`src/rtl/input_ctrl_pkg.sv`:
```
// Shared definitions for the input-control path.
//   - Per-channel key FSM state encoding.
//   - Synchronizer depth.
//   - Helper that sizes the repeat counter.
package input_ctrl_pkg;

  localparam int unsigned SYNC_STAGES = 2;

  typedef logic [1:0] chan_state_t;

  localparam chan_state_t IDLE = 2'd0;
  localparam chan_state_t HOLD = 2'd1;
  localparam chan_state_t RPT  = 2'd2;

  // Width able to hold max(a, b) without wrapping.
  function automatic int unsigned cnt_width(int unsigned a, int unsigned b);
    int unsigned m;
    m = (a > b) ? a : b;
    return $clog2(m + 1);
  endfunction

endpackage

```
`src/rtl/btn_debounce_rpt_if.sv`:
```
// Button bundle between the input pins / frequency divider and the debouncer.
//   tick_clk    : slow square wave from the divider (treated as data)
//   btn_raw     : raw bouncy buttons, active-high
//   btn_level   : debounced level
//   btn_press   : one-cycle pulse on debounced 0->1
//   btn_release : one-cycle pulse on debounced 1->0
//   btn_repeat  : one-cycle auto-repeat pulse while held
// master drives tick_clk/btn_raw and consumes the events; slave is the debouncer.
interface btn_debounce_rpt_if #(
  parameter int unsigned NBTN = 4
) ();

  logic            tick_clk;
  logic [NBTN-1:0] btn_raw;
  logic [NBTN-1:0] btn_level;
  logic [NBTN-1:0] btn_press;
  logic [NBTN-1:0] btn_release;
  logic [NBTN-1:0] btn_repeat;

  modport master (
    output tick_clk,
    output btn_raw,
    input  btn_level,
    input  btn_press,
    input  btn_release,
    input  btn_repeat
  );

  modport slave (
    input  tick_clk,
    input  btn_raw,
    output btn_level,
    output btn_press,
    output btn_release,
    output btn_repeat
  );

endinterface

```
`src/rtl/btn_chan.sv`:
```
// One debounce / key-event channel.
// Ports:
//   clk, reset : system clock, synchronous active-high reset
//   tick_i     : one-clk sample strobe
//   raw_i      : raw asynchronous button
//   level_o    : debounced level
//   press_o    : pulse on debounced 0->1
//   release_o  : pulse on debounced 1->0
//   repeat_o   : auto-repeat pulse while held
module btn_chan
  import input_ctrl_pkg::*;
#(
  parameter int unsigned NSAMP       = 4,
  parameter int unsigned REPEAT_DLY  = 50,
  parameter int unsigned REPEAT_RATE = 10
) (
  input  logic clk,
  input  logic reset,
  input  logic tick_i,
  input  logic raw_i,
  output logic level_o,
  output logic press_o,
  output logic release_o,
  output logic repeat_o
);

  localparam int unsigned CntW = cnt_width(REPEAT_DLY, REPEAT_RATE);

  logic [SYNC_STAGES-1:0] sync_q;
  logic [NSAMP-1:0]       shreg_q, shreg_d;
  logic                   eval_q;
  logic                   level_q, level_d;
  chan_state_t            state_q, state_d;
  logic [CntW-1:0]        rcnt_q, rcnt_d;
  logic                   press_q, press_d;
  logic                   release_q, release_d;
  logic                   repeat_q, repeat_d;

  logic all_ones, all_zeros;

  assign all_ones  = &shreg_q;
  assign all_zeros = ~|shreg_q;

  always_comb begin
    shreg_d   = shreg_q;
    level_d   = level_q;
    state_d   = state_q;
    rcnt_d    = rcnt_q;
    press_d   = 1'b0;
    release_d = 1'b0;
    repeat_d  = 1'b0;

    if (tick_i) begin
      shreg_d = {shreg_q[NSAMP-2:0], sync_q[SYNC_STAGES-1]};
    end

    // Level and repeat decisions share the cycle after the shift, so a release
    // landing on a due repeat is resolved here in favour of the release.
    if (eval_q) begin
      if (all_ones && !level_q) begin
        level_d = 1'b1;
        press_d = 1'b1;
        state_d = HOLD;
        rcnt_d  = CntW'(REPEAT_DLY);
      end else if (all_zeros && level_q) begin
        level_d   = 1'b0;
        release_d = 1'b1;
        state_d   = IDLE;
        rcnt_d    = '0;
      end else if (state_q != IDLE) begin
        if (rcnt_q == CntW'(1)) begin
          repeat_d = 1'b1;
          state_d  = RPT;
          rcnt_d   = CntW'(REPEAT_RATE);
        end else if (rcnt_q != '0) begin
          rcnt_d = rcnt_q - CntW'(1);
        end
      end
    end
  end

  always_ff @(posedge clk) begin
    if (reset) begin
      sync_q    <= '0;
      shreg_q   <= '0;
      eval_q    <= 1'b0;
      level_q   <= 1'b0;
      state_q   <= IDLE;
      rcnt_q    <= '0;
      press_q   <= 1'b0;
      release_q <= 1'b0;
      repeat_q  <= 1'b0;
    end else begin
      sync_q    <= {sync_q[SYNC_STAGES-2:0], raw_i};
      shreg_q   <= shreg_d;
      eval_q    <= tick_i;
      level_q   <= level_d;
      state_q   <= state_d;
      rcnt_q    <= rcnt_d;
      press_q   <= press_d;
      release_q <= release_d;
      repeat_q  <= repeat_d;
    end
  end

  assign level_o   = level_q;
  assign press_o   = press_q;
  assign release_o = release_q;
  assign repeat_o  = repeat_q;

endmodule

```
`src/rtl/btn_debounce_rpt.sv`:
```
// Multi-button debouncer and key-event generator.
// Turns the divider square wave into a one-clk sample strobe and runs NBTN
// independent debounce / auto-repeat channels on it.
// Ports:
//   clk   : system clock
//   reset : synchronous active-high reset
//   bus   : btn_debounce_rpt_if slave (tick_clk, btn_raw in; level and
//           press/release/repeat pulses out, all registered)
module btn_debounce_rpt
  import input_ctrl_pkg::*;
#(
  parameter int unsigned NBTN        = 4,
  parameter int unsigned NSAMP       = 4,
  parameter int unsigned REPEAT_DLY  = 50,
  parameter int unsigned REPEAT_RATE = 10
) (
  input logic                clk,
  input logic                reset,
  btn_debounce_rpt_if.slave  bus
);

  // Synchronizer plus one extra stage for edge detection. Reset to ones so a
  // tick_clk already high at reset release does not look like a rising edge.
  logic [SYNC_STAGES:0] tsync_q;
  logic                 tick;

  always_ff @(posedge clk) begin
    if (reset) begin
      tsync_q <= '1;
    end else begin
      tsync_q <= {tsync_q[SYNC_STAGES-1:0], bus.tick_clk};
    end
  end

  assign tick = tsync_q[SYNC_STAGES-1] & ~tsync_q[SYNC_STAGES];

  for (genvar i = 0; i < NBTN; i++) begin : g_chan
    btn_chan #(
      .NSAMP      (NSAMP),
      .REPEAT_DLY (REPEAT_DLY),
      .REPEAT_RATE(REPEAT_RATE)
    ) u_chan (
      .clk      (clk),
      .reset    (reset),
      .tick_i   (tick),
      .raw_i    (bus.btn_raw[i]),
      .level_o  (bus.btn_level[i]),
      .press_o  (bus.btn_press[i]),
      .release_o(bus.btn_release[i]),
      .repeat_o (bus.btn_repeat[i])
    );
  end

endmodule

```
`src/flat_wrapper.sv`:
```
// flat-port wrapper written by rule: the top's interface ports become plain ports
module btn_debounce_rpt_flat import input_ctrl_pkg::*;
#(
  parameter int unsigned NBTN        = 4,
  parameter int unsigned NSAMP       = 4,
  parameter int unsigned REPEAT_DLY  = 50,
  parameter int unsigned REPEAT_RATE = 10
)
  (clk, reset, bus_tick_clk, bus_btn_raw, bus_btn_level, bus_btn_press, bus_btn_release, bus_btn_repeat);
  btn_debounce_rpt_if #(.NBTN(NBTN)) bus_i ();
  input logic clk;
  input logic reset;
  input wire logic [$bits(bus_i.tick_clk)-1:0] bus_tick_clk;
  input wire logic [$bits(bus_i.btn_raw)-1:0] bus_btn_raw;
  output wire logic [$bits(bus_i.btn_level)-1:0] bus_btn_level;
  output wire logic [$bits(bus_i.btn_press)-1:0] bus_btn_press;
  output wire logic [$bits(bus_i.btn_release)-1:0] bus_btn_release;
  output wire logic [$bits(bus_i.btn_repeat)-1:0] bus_btn_repeat;
  assign bus_i.tick_clk = bus_tick_clk;
  assign bus_i.btn_raw = bus_btn_raw;
  assign bus_btn_level = bus_i.btn_level;
  assign bus_btn_press = bus_i.btn_press;
  assign bus_btn_release = bus_i.btn_release;
  assign bus_btn_repeat = bus_i.btn_repeat;
  btn_debounce_rpt #(.NBTN(NBTN), .NSAMP(NSAMP), .REPEAT_DLY(REPEAT_DLY), .REPEAT_RATE(REPEAT_RATE)) u_core (.clk(clk), .reset(reset), .bus(bus_i));
endmodule
```
`config.mk`:
```
export PLATFORM = ihp-sg13g2
export DESIGN_NAME = btn_debounce_rpt_flat
export DESIGN_NICKNAME = d
export VERILOG_FILES = /design/src/rtl/input_ctrl_pkg.sv /design/src/rtl/btn_debounce_rpt_if.sv /design/src/rtl/btn_chan.sv /design/src/rtl/btn_debounce_rpt.sv /design/src/flat_wrapper.sv
export SDC_FILE = /design/constraint.sdc
export NUM_CORES = 1
export LEC_CHECK = 0
export ABC_CLOCK_PERIOD_IN_PS = 2350
export BUFFER_PORTS_ARGS = -buffer_cell sg13g2_buf_2
export CAP_MARGIN = 10
export CORE_MARGIN = 22
export CORE_UTILIZATION = 48
export DETAILED_ROUTE_END_ITERATION = 6
export PLACE_DENSITY = 0.79
export SYNTH_ARGS = -nofsm -noshare
export SYNTH_HDL_FRONTEND = slang
export SYNTH_SLANG_ARGS = --single-unit
export TNS_END_PERCENT = 50
```
`constraint.sdc`:
```
create_clock -name clk -period 2.35 [get_ports clk]
set_input_delay 0 -clock clk [delete_from_list [all_inputs] [get_ports clk]]
set_output_delay 0 -clock clk [all_outputs]
set_load 0.1 [all_outputs]
```
Word level (Yosys, flattened, before mapping) --
Index checks and enable logic that the tools add are counted.
Storage, ports and cells: register bits 76, word-level logic and storage cells 174, output and inout port bits 16, bits of input ports 7
Operators by class: $add $sub $neg 4, equality and inequality tests 4, reductions and logical operators 69, bitwise operators 7, multiplexer cells 56
Operators by type and width (number):
- $mux W6 | 20
- $mux W2 | 16
- $eq A6 B1 Y1 const B | 4
- $reduce_and A3 Y1 | 8
- $reduce_bool A3 Y1 | 8
- $reduce_bool A6 Y1 | 4
- $sub A6 B1 Y6 const B | 4
- $mux W1 | 20
- $reduce_or A5 Y1 | 4
- $reduce_and A4 Y1 | 4
- $reduce_bool A2 Y1 | 8
- $reduce_bool A4 Y1 | 4
- $reduce_or A4 Y1 | 4
- $reduce_or A3 Y1 | 4
- $logic_and A1 B1 Y1 | 8
- $logic_not A1 Y1 | 8
- $reduce_and A2 Y1 | 4
- $not A1 Y1 | 6
- $reduce_or A2 Y1 | 1
- $and A1 B1 Y1 | 1

Longest topological paths before layout --
Gate-level depths: netlist of the first run.
word-level depth 6, depth in mapped cells 6, gate-level depth less buffers 5

Cells and area by module --
A second synthesis of the first run with hierarchy kept.
Second synthesis, totals: cell total of the unflattened synthesis 413, area, all modules 7204.9 µm²
By module, submodules not included:
- btn_chan (u_core.g_chan[0].u_chan ...) | times used 2, sequential area each 930.8 µm², cells an instance 99, area each 1730.9 µm²
- btn_chan (u_core.g_chan[3].u_chan) | times used 1, sequential area each 930.8 µm², cells an instance 102, area each 1776.3 µm²
- btn_chan (u_core.g_chan[2].u_chan) | times used 1, sequential area each 930.8 µm², cells an instance 105, area each 1776.3 µm²
- btn_debounce_rpt | times used 1, sequential area each 147.0 µm², cells an instance 8, area each 190.5 µm²

Worst setup path before layout of the first run --
No wires, ideal clock.
path kind reg-to-reg, start register u_core.g_chan[2].u_chan.rcnt_q[3], end register u_core.g_chan[2].u_chan.rcnt_q[3], clock period less this slack 1.007 ns, arrival time 0.881 ns, library setup time 0.126 ns, path buffers 1, stages on the path, launching flop included 7, slack 1.343 ns, data required time 2.224 ns, path through dfrbpq_1 > buf_8 > nor4_2 > a21oi_2 > a221oi_1 > o21ai_1 > a21oi_1
On the way: cells in the longest elaborated chain, start to end 6
Ends and longest elaborated chain:
- from (decl) | RTL line btn_chan.sv:34 | logic [CntW-1:0] rcnt_q, rcnt_d;
- from (signal assigned) | RTL line btn_chan.sv:99 | rcnt_q <= rcnt_d;
- $sub A6 B1 Y6 | RTL line btn_chan.sv:76 | rcnt_d = rcnt_q - CntW'(1);
- $mux W6 | RTL line btn_chan.sv:75 | end else if (rcnt_q != '0) begin
- $mux W6 | RTL line btn_chan.sv:71 | if (rcnt_q == CntW'(1)) begin
- $mux W6 | RTL line btn_chan.sv:70 | end else if (state_q != IDLE) begin
- $mux W6 | RTL line btn_chan.sv:65 | end else if (all_zeros && level_q) begin
- $mux W6 | RTL line btn_chan.sv:60 | if (all_ones && !level_q) begin
Parallel ways exist; a longest one is shown, timed or not. The select of a mux whose other input is x is not followed. A chain may end at the register's enable or synchronous reset.

Worst setup path after layout of the first run --
start register u_core.g_chan[3].u_chan.shreg_q[2], end register u_core.g_chan[3].u_chan.rcnt_q[5]
On the way: cells in the longest elaborated chain, start to end 5
Ends and longest elaborated chain:
- from (decl) | RTL line btn_chan.sv:30 | logic [NSAMP-1:0] shreg_q, shreg_d;
- from (signal assigned) | RTL line btn_chan.sv:95 | shreg_q <= shreg_d;
- $reduce_or A4 Y1 | RTL line btn_chan.sv:42 | assign all_zeros = ~|shreg_q;
- $logic_not A1 Y1 | RTL line btn_chan.sv:42
- $logic_and A1 B1 Y1 | RTL line btn_chan.sv:65
- $reduce_bool A4 Y1 (no source line) (tied with other cells)
- $reduce_and A3 Y1 (no source line) / $mux W6 (equally long branches)
- to (signal assigned) | RTL line btn_chan.sv:99
- to (decl) | RTL line btn_chan.sv:34
Parallel ways exist; a longest one is shown, timed or not.

==> Implementation_results.wiki, run 1 <==
{| class="wikitable"
! Metric !! Value
|-
| Syn Std Cell Area || 6900 µm²
|-
| Standard cell area after detailed placement || around 7500 µm²
|-
| Register bit count reported by yosys || 76
|-
| Post-synth top area share || 54.0%
|-
| Root Driver || sg13g2_buf_4
|-
| Number of DRC violations after detailed-routing iteration 0 || 240
|-
| Final Wtd Congestion || 0.470
|-
| Wire length of the first global-routing pass || approximately 18000 µm
|-
| CP Launch Type || flop
|-
| Commonest cells after routing, fill and taps aside || sg13g2_dfrbpq_1, sg13g2_tiehi, sg13g2_nand2_1
|-
| Final count of hold timing violations || 0
|-
| Source-to-sink clock delay at the later pin of the worst-skew pair || between 300 and 400 ps
|-
| Number of fill cells || around 800
|-
| Synth Instances || about 430
|-
| Post-CTS sizing || 0
|-
| Starting density of the core || 49.3%
|-
| Antenna violations before repair || 0
|-
| Number of clock buffers inserted by TritonCTS || 17
|-
| Largest buffer count on any clock path || 2
|-
| Width of the die || 164 µm
|-
| Post-route design area || roughly 8100 µm²
|-
| Max-fanout violation count || 1
|-
| Dominant combinational cell family by area after synthesis || simple AND/OR/NAND/NOR gates
|-
| Ports placed on the boundary || 23
|-
| Largest net degree at the start of global routing || 17
|-
| TritonCTS sink count || 76
|-
| Final global-route overflow total || 0
|-
| Total length of routed wires || between 10000 and 15000 µm
|-
| Multiplexer fraction of the synthesized cell area || less than 1%
|-
| Worst IR Drop VDD || approximately 5.6 mV
|-
| Total setup violations reported at the end of the flow || 0
|-
| Die Footprint || approximately 27000 µm²
|-
| Data required time of the critical path || between 2000 and 3000 ps
|-
| Amount of wire on Metal4 after detailed routing || approximately 430 µm
|-
| Post-DR vias/cell || around 5.8
|-
| Final critical-path required period || approximately 1300 ps
|-
| Global router's overall resource usage || under 10%
|-
| CP max FO || 6
|-
| Count of synthesis-stage warnings from yosys || 1
|-
| Post-DP HPWL || 8300 µm
|-
| Primary FF master, synth || sg13g2_dfrbpq_1
|-
| Area taken by multi-input logic gates || 2830 µm²
|-
| Worst setup slack before clock tree synthesis || about 1100 ps
|-
| Vertical extent of the die || roughly 160 µm
|-
| TritonCTS clock tree || done
|-
| Share of post-route cells with drive strength above 1 || under 10%
|-
| Distinct cells, synth || 34
|-
| Share of synthesized cell area in and, or, nand and nor gates || 25.3%
|-
| Number of input and output port buffers inserted || 22
|-
| Total placed cells including tap cells || around 510
|-
| Maximum achievable frequency || between 700 and 800 MHz
|-
| Run status || complete, but fails checks
|-
| Post-synthesis compound-gate area fraction || roughly 15%
|-
| Leading cell types by total area after synthesis || sg13g2_dfrbpq_1, sg13g2_a21oi_1, sg13g2_nand2_1
|-
| Remaining antenna violation count after routing || 0
|-
| Setup repair after global routing missed its margin || no
|-
| Sum of Metal3 wire segment lengths after detailed routing || 4560 µm
|-
| Fraction of synthesized cell area in xor and xnor cells || less than 1%
|-
| Sequential standard cell area || around 3700 µm²
|-
| Number of search-and-repair iterations in the first detailed-routing pass || 4
|-
| Setup TNS after final layout || 0 ps
|-
| Post-route clock skew || approximately 4.8 ps
|-
| Growth of design area from synthesis to finish || 16.7%
|-
| H-tree level count || 4
|-
| Number of standard cells in the final layout excluding fillers || 538
|-
| Average size of a mapped cell || around 16 µm²
|-
| Crit end category || flop
|-
| Cell leakage power || 407 nW
|-
| Max Cap Violations || 0
|-
| Row count || 31
|-
| Floorplan Core Area || roughly 14000 µm²
|-
| Routed wirelength normalized by instance count || 20.3 µm
|-
| Layout net count || roughly 540
|-
| Max transition margin || approximately 82%
|-
| Well Taps || 0
|-
| Worst hold path type || in2reg
|-
| Sequential area share after synthesis || between 50% and 60%
|-
| Overall via count from detail_route || between 3000 and 4000
|-
| Power density over the cells || 330 nW/µm²
|-
| Crit path arrival time || between 1000 and 1500 ps
|-
| Transition time at the pin with the least slew margin || approximately 460 ps
|-
| Cell type with the largest total area after synthesis || sg13g2_dfrbpq_1
|-
| Diode insertion count for antenna repair || 0
|-
| Total routed wire length on the Metal2 layer || slightly below 6000 µm
|-
| Post-route DRC || 0
|-
| Critical path class || reg2reg
|-
| Number of global-route vias before repair || roughly 3200
|-
| Clock transition time at the flip-flop clock pins of the worst setup and hold paths || 30 ps
|-
| Fin worst setup slack || ~1100 ps
|-
| Failing checks || fanout limit
|-
| Max-slew violation total from the final report || 0
|-
| Final worst-path cycle share || 54.7%
|}
[synth_stat cells (all sizes together), types with 2 or more instances]
| library cell | n |
|---|---|
| nor4 | 12 |
| a21oi | 57 |
| nand4 | 3 |
| nand3 | 12 |
| dfrbpq | 76 |
| or4 | 2 |
| and3 | 2 |
| a21o | 7 |
| and4 | 4 |
| mux2 | 2 |
| nor2b | 24 |
| inv | 15 |
| or3 | 2 |
| or2 | 5 |
| nor2 | 23 |
| o21ai | 32 |
| and2 | 12 |
| nor3 | 20 |
| buf | 32 |
| nand2b | 12 |
| a221oi | 7 |
| nand2 | 56 |
| a22oi | 2 |
| nand3b | 4 |
[worst paths after layout]
kind / cells after the start / to / slack (ps) / startpoint
setup / recovery: 6 / u_core.g_chan[3].u_chan.rcnt_q[5]$_SDFFE_PP0P_ / 1060 / u_core.g_chan[3].u_chan.shreg_q[2]$_SDFFE_PP0P_
hold / removal: 3 / u_core.g_chan[3].u_chan.sync_q[0]$_SDFF_PP0_ / 190 / bus_btn_raw[3]
setup reg to reg: 6 / u_core.g_chan[3].u_chan.rcnt_q[5]$_SDFFE_PP0P_ / 1060 / u_core.g_chan[3].u_chan.shreg_q[2]$_SDFFE_PP0P_
hold reg to reg: 1 / u_core.g_chan[2].u_chan.sync_q[1]$_SDFF_PP0_ / 260 / u_core.g_chan[2].u_chan.sync_q[0]$_SDFF_PP0_
[worst max-delay path: stages, from the launching register on]
cell,delay [ps]
sg13g2_dfrbpq_1,200
sg13g2_nand2b_1,100
sg13g2_nor4_1,370
sg13g2_buf_1,230
sg13g2_nand2b_1,100
sg13g2_and2_1,100
sg13g2_a221oi_1,60
[per-layer routing]
| layer | vias up | share of wire, % | GRT usage (%) |
|---|---|---|---|
| Metal1 | 1668 | - | - |
| Metal2 | 1366 | 54 | 15.1 |
| Metal3 | 87 | 42 | 8.81 |
| Metal4 | 0 | 4.0 | 0.241 |
| Metal5 | - | 0 | 0 |
[final cells by class]
cell class	instances	area share [%]
timing repair buffer	49	5.59
inverter	15	1.04
sequential	76	46.2
multi-input combinational	301	35.1
clock buffer	17	4.87
clock inverter	4	0.270
tie	76	6.85
[report_power, final]
part	internal (W)	switching, W	total [W]
logic	0.0000159	0.0000329	0.0000488
clock network	0.000518	0.000338	0.000857
registers	0.00175	0.00000181	0.00175
[state kept, by name (all words and copies together) (netlist names)]
register	cells
u_core.g_chan.u_chan.sync_q	8
u_core.g_chan.u_chan.shreg_q	16
u_core.g_chan.u_chan.eval_q	1
u_core.g_chan.u_chan.level_o	4
u_core.g_chan.u_chan.rcnt_q	24
u_core.g_chan.u_chan.release_o	4
u_core.g_chan.u_chan.repeat_o	4
u_core.g_chan.u_chan.press_o	4
u_core.tsync_q	3
u_core.g_chan.u_chan.state_q	8
[what timing repair did]
action,4_1_cts,5_1_grt
setup buffers,0,0
endpoints found under the hold margin,13,0
hold buffers,6,0
[metrics by stage]
step | total power, W | hold WS, ps | utilization [%]
floorplan | 0.00180 | 90.1 | -
global placement | 0.00181 | 154 | 53.8
detailed placement | 0.00181 | 156 | 53.8
CTS | 0.00268 | 174 | 57.5
global route | 0.00274 | 169 | 57.5
finish | 0.00266 | 187 | 57.5
[cell families after synthesis]
group	after synthesis
simple gates	193
flops	76
xor+xnor	1
buf+inv	47
other cells	1
compound gates	105
mux	2
Note: power is estimated with default switching activity, not from simulation.
==> run 2: changes to the inputs <==
Settings changed: ABC_CLOCK_PERIOD_IN_PS 2350 to 1070, PLACE_DENSITY 0.79 to 0.82.
Clock period 2.35 ns to 1.07 ns, I/O delays scaled along.
==> run 2 against run 1 <==
The flow still finishes with violations (fanout limit). Combinational power up 120%. Routed wire length up 8.4%. Critical path depth unchanged. Critical endpoint is now u_core.g_chan[2].u_chan.rcnt_q[3]$_SDFFE_PP0P_. Largest power group unchanged.
==> Implementation_results.wiki, run 2 (synthesized netlist as in run 1, its figures left out) <==
{| class="wikitable"
! Metric !! Value
|-
| Remaining antenna violation count after routing || 0
|-
| Number of DRC violations after detailed-routing iteration 0 || between 200 and 250
|-
| Ports placed on the boundary || 23
|-
| Critical path class || reg2reg
|-
| Largest net degree at the start of global routing || 17
|-
| Worst hold path type || in2reg
|-
| Sum of Metal3 wire segment lengths after detailed routing || around 4600 µm
|-
| Cell depth of the worst flop-to-flop path || 6
|-
| Transition time at the pin with the least slew margin || 217 ps
|-
| Slowest library cell on the worst path || sg13g2_dfrbpq_1
|-
| Switching power total || 0.000791 W
|-
| Metal2 capacity usage during global routing || 17.4%
|-
| Failing checks || fanout limit
|-
| Commonest cells after routing, fill and taps aside || sg13g2_tiehi, sg13g2_dfrbpq_1, sg13g2_buf_1
|-
| Total placed cells including tap cells || 550
|-
| Vertical extent of the die || about 160 µm
|-
| Largest registers || u_core.g_chan.u_chan.rcnt_q (24), u_core.g_chan.u_chan.shreg_q (16)
|-
| Total setup violations reported at the end of the flow || 0
|-
| Crit end category || flop
|-
| Number of fill cells || ~730
|-
| H-tree level count || 4
|-
| Well Taps || 0
|-
| Layout net count || about 590
|-
| Largest Register || u_core.g_chan.u_chan.rcnt_q
|-
| Metal4 routing resource usage after global routing || less than 1%
|-
| Final worst-path cycle share || a little under 100%
|-
| Worst reg2reg path startpoint || u_core.g_chan[2].u_chan.rcnt_q[4]$_SDFFE_PP0P_
|-
| Max-fanout violation count || 1
|-
| Worst IR Drop VDD || between 8 and 9 mV
|-
| Fin worst setup slack || between 9 and 10 ps
|-
| Share of post-route cells with drive strength above 1 || around 14%
|-
| Number of search-and-repair iterations in the first detailed-routing pass || 4
|-
| Starting density of the core || between 40% and 50%
|-
| Number of global-route vias before repair || between 3000 and 4000
|-
| Width of the die || between 150 and 200 µm
|-
| Post-route clock skew || about 3.3 ps
|-
| CP peak stage delay || about 190 ps
|-
| Post-DR vias/cell || ~5.8
|-
| Max transition margin || about nine tenths
|-
| Internal cell power || roughly 0.005 W
|-
| Amount of wire on Metal4 after detailed routing || 815 µm
|-
| GR peak layer || Metal2
|-
| Cell-by-cell listing of the critical path || nor4_2, a21oi_2, a221oi_1, buf_2, o21ai_1, a21oi_1
|-
| Flip-flop count of the largest register after layout || 24
|-
| Routed wirelength normalized by instance count || around 20 µm
|-
| Share of total power in the clock network || 31.8%
|-
| Setup repair after global routing missed its margin || yes
|-
| R2r setup slk || around 9.4 ps
|-
| CP Launch Type || flop
|-
| Total routed wire length on the Metal2 layer || ~6400 µm
|-
| Reg2Reg Capture Point || u_core.g_chan[2].u_chan.rcnt_q[3]$_SDFFE_PP0P_
|-
| Floorplan Core Area || 14000 µm²
|-
| Data required time of the critical path || between 1000 and 1500 ps
|-
| Source-to-sink clock delay at the later pin of the worst-skew pair || approximately 330 ps
|-
| TritonCTS clock tree || done
|-
| Wire length of the first global-routing pass || around 19000 µm
|-
| Critical path destination || u_core.g_chan[2].u_chan.rcnt_q[3]$_SDFFE_PP0P_
|-
| Final global-route overflow total || 0
|-
| Max-slew violation total from the final report || 0
|-
| Power density over the cells || roughly 680 nW/µm²
|-
| Post-DP HPWL || around 8900 µm
|-
| Diode insertion count for antenna repair || 0
|-
| Number of clock buffers inserted by TritonCTS || 17
|-
| Number of input and output port buffers inserted || 22
|-
| Final critical-path required period || 1060 ps
|-
| Antenna violations before repair || 0
|-
| Final Wtd Congestion || ~0.49
|-
| Crit path arrival time || between 1000 and 1500 ps
|-
| Sequential cell fraction of total power || about two thirds
|-
| Hold Slack || between 15 and 20 ps
|-
| TritonCTS sink count || 76
|-
| Critical Path Start || u_core.g_chan[2].u_chan.rcnt_q[4]$_SDFFE_PP0P_
|-
| Post-route DRC || 0
|-
| CP max FO || 5
|-
| Number of standard cells in the final layout excluding fillers || about 590
|-
| Die Footprint || 26900 µm²
|-
| Final count of hold timing violations || 0
|-
| Largest buffer count on any clock path || 2
|-
| Proportion of total power due to net switching || 13.6%
|-
| Metal3 track demand over resource in global routing || under 10%
|-
| Clock transition time at the flip-flop clock pins of the worst setup and hold paths || roughly 30 ps
|-
| Worst setup slack before clock tree synthesis || -16.2 ps
|-
| Growth of design area from synthesis to finish || 23.8%
|-
| Total length of routed wires || roughly 12000 µm
|-
| Overall via count from detail_route || around 3400
|-
| Maximum achievable frequency || between 900 and 1000 MHz
|-
| Setup TNS after final layout || 0 ps
|-
| Combinational cell fraction of total power || 1.9%
|-
| Fraction of the core area covered by cells at the end of the flow || about three fifths
|-
| Leading cell type in the layout, fill and taps excluded || sg13g2_tiehi
|-
| Run status || complete, but fails checks
|-
| Global router's overall resource usage || under 10%
|-
| Cell leakage power || between 300 and 400 nW
|-
| Root Driver || sg13g2_buf_4
|-
| Max Cap Violations || 0
|-
| Row count || 31
|}
## run 2: repair_timing
item                                   4_1_cts  5_1_grt
hold buffers                                 5        0
setup endpoints to repair                    5       27
setup buffers                                2       11
resized for setup                            4       26
pin swaps                                    5       15
endpoints found under the hold margin        5        0
## run 2: layer usage
| layer | share of wire [%] | vias up |
|---|---|---|
| Metal1 | - | 1767 |
| Metal2 | 55 | 1476 |
| Metal3 | 39 | 173 |
| Metal4 | 6.9 | 4 |
| Metal5 | 0.051 | - |
## run 2: worst min path at each step
stage | startpoint | endpoint | slack, ps | depth (start not counted)
3_5_place_dp | bus_btn_raw[3] | u_core.g_chan[3].u_chan.sync_q[0]$_SDFF_PP0_ | 160 | 2
2_1_floorplan | bus_btn_raw[0] | u_core.g_chan[0].u_chan.sync_q[0]$_SDFF_PP0_ | 90 | 1
5_1_grt | reset | u_core.g_chan[1].u_chan.shreg_q[3]$_SDFFE_PP0P_ | 10 | 3
3_3_place_gp | bus_btn_raw[2] | u_core.g_chan[2].u_chan.sync_q[0]$_SDFF_PP0_ | 150 | 2
6_report | reset | u_core.g_chan[1].u_chan.shreg_q[3]$_SDFFE_PP0P_ | 20 | 3
4_1_cts | reset | u_core.g_chan[1].u_chan.shreg_q[3]$_SDFFE_PP0P_ | 8 | 3
## run 2: area by class of cell
| cell class | count | area [µm²] | area share (%) |
|---|---|---|---|
| Sequential cell | 76 | 3740 | 43.7 |
| Inverter | 15 | 83.5 | 0.977 |
| Timing Repair Buffer | 100 | 844 | 9.87 |
| Multi-Input combinational cell | 301 | 2920 | 34.1 |
| Tie cell | 76 | 552 | 6.46 |
| Clock buffer | 17 | 392 | 4.59 |
| Clock inverter | 4 | 21.8 | 0.255 |
## run 2: power groups by stage
stage	Combinational (W)	Clock [W]	Sequential, W
floorplan	0.0000664	0	0.00389
global placement	0.0000896	0	0.00389
detailed placement	0.0000909	0	0.00389
CTS	0.000103	0.00190	0.00385
global route	0.000123	0.00201	0.00385
finish	0.000108	0.00185	0.00386
## run 2: metrics by stage
step	total power (W)	instance area, µm²
2_1_floorplan	0.00396	7440
3_3_place_gp	0.00398	7830
3_5_place_dp	0.00398	7830
4_1_cts	0.00585	8360
5_1_grt	0.00598	8540
6_report	0.00581	8540
## run 2: worst max-delay path, delay by kind of cell, from the launching register on
family / cells / cell delay [ps]
buf+inv: 1 / 140
simple gates: 1 / 190
compound gates: 4 / 420
flops: 1 / 190
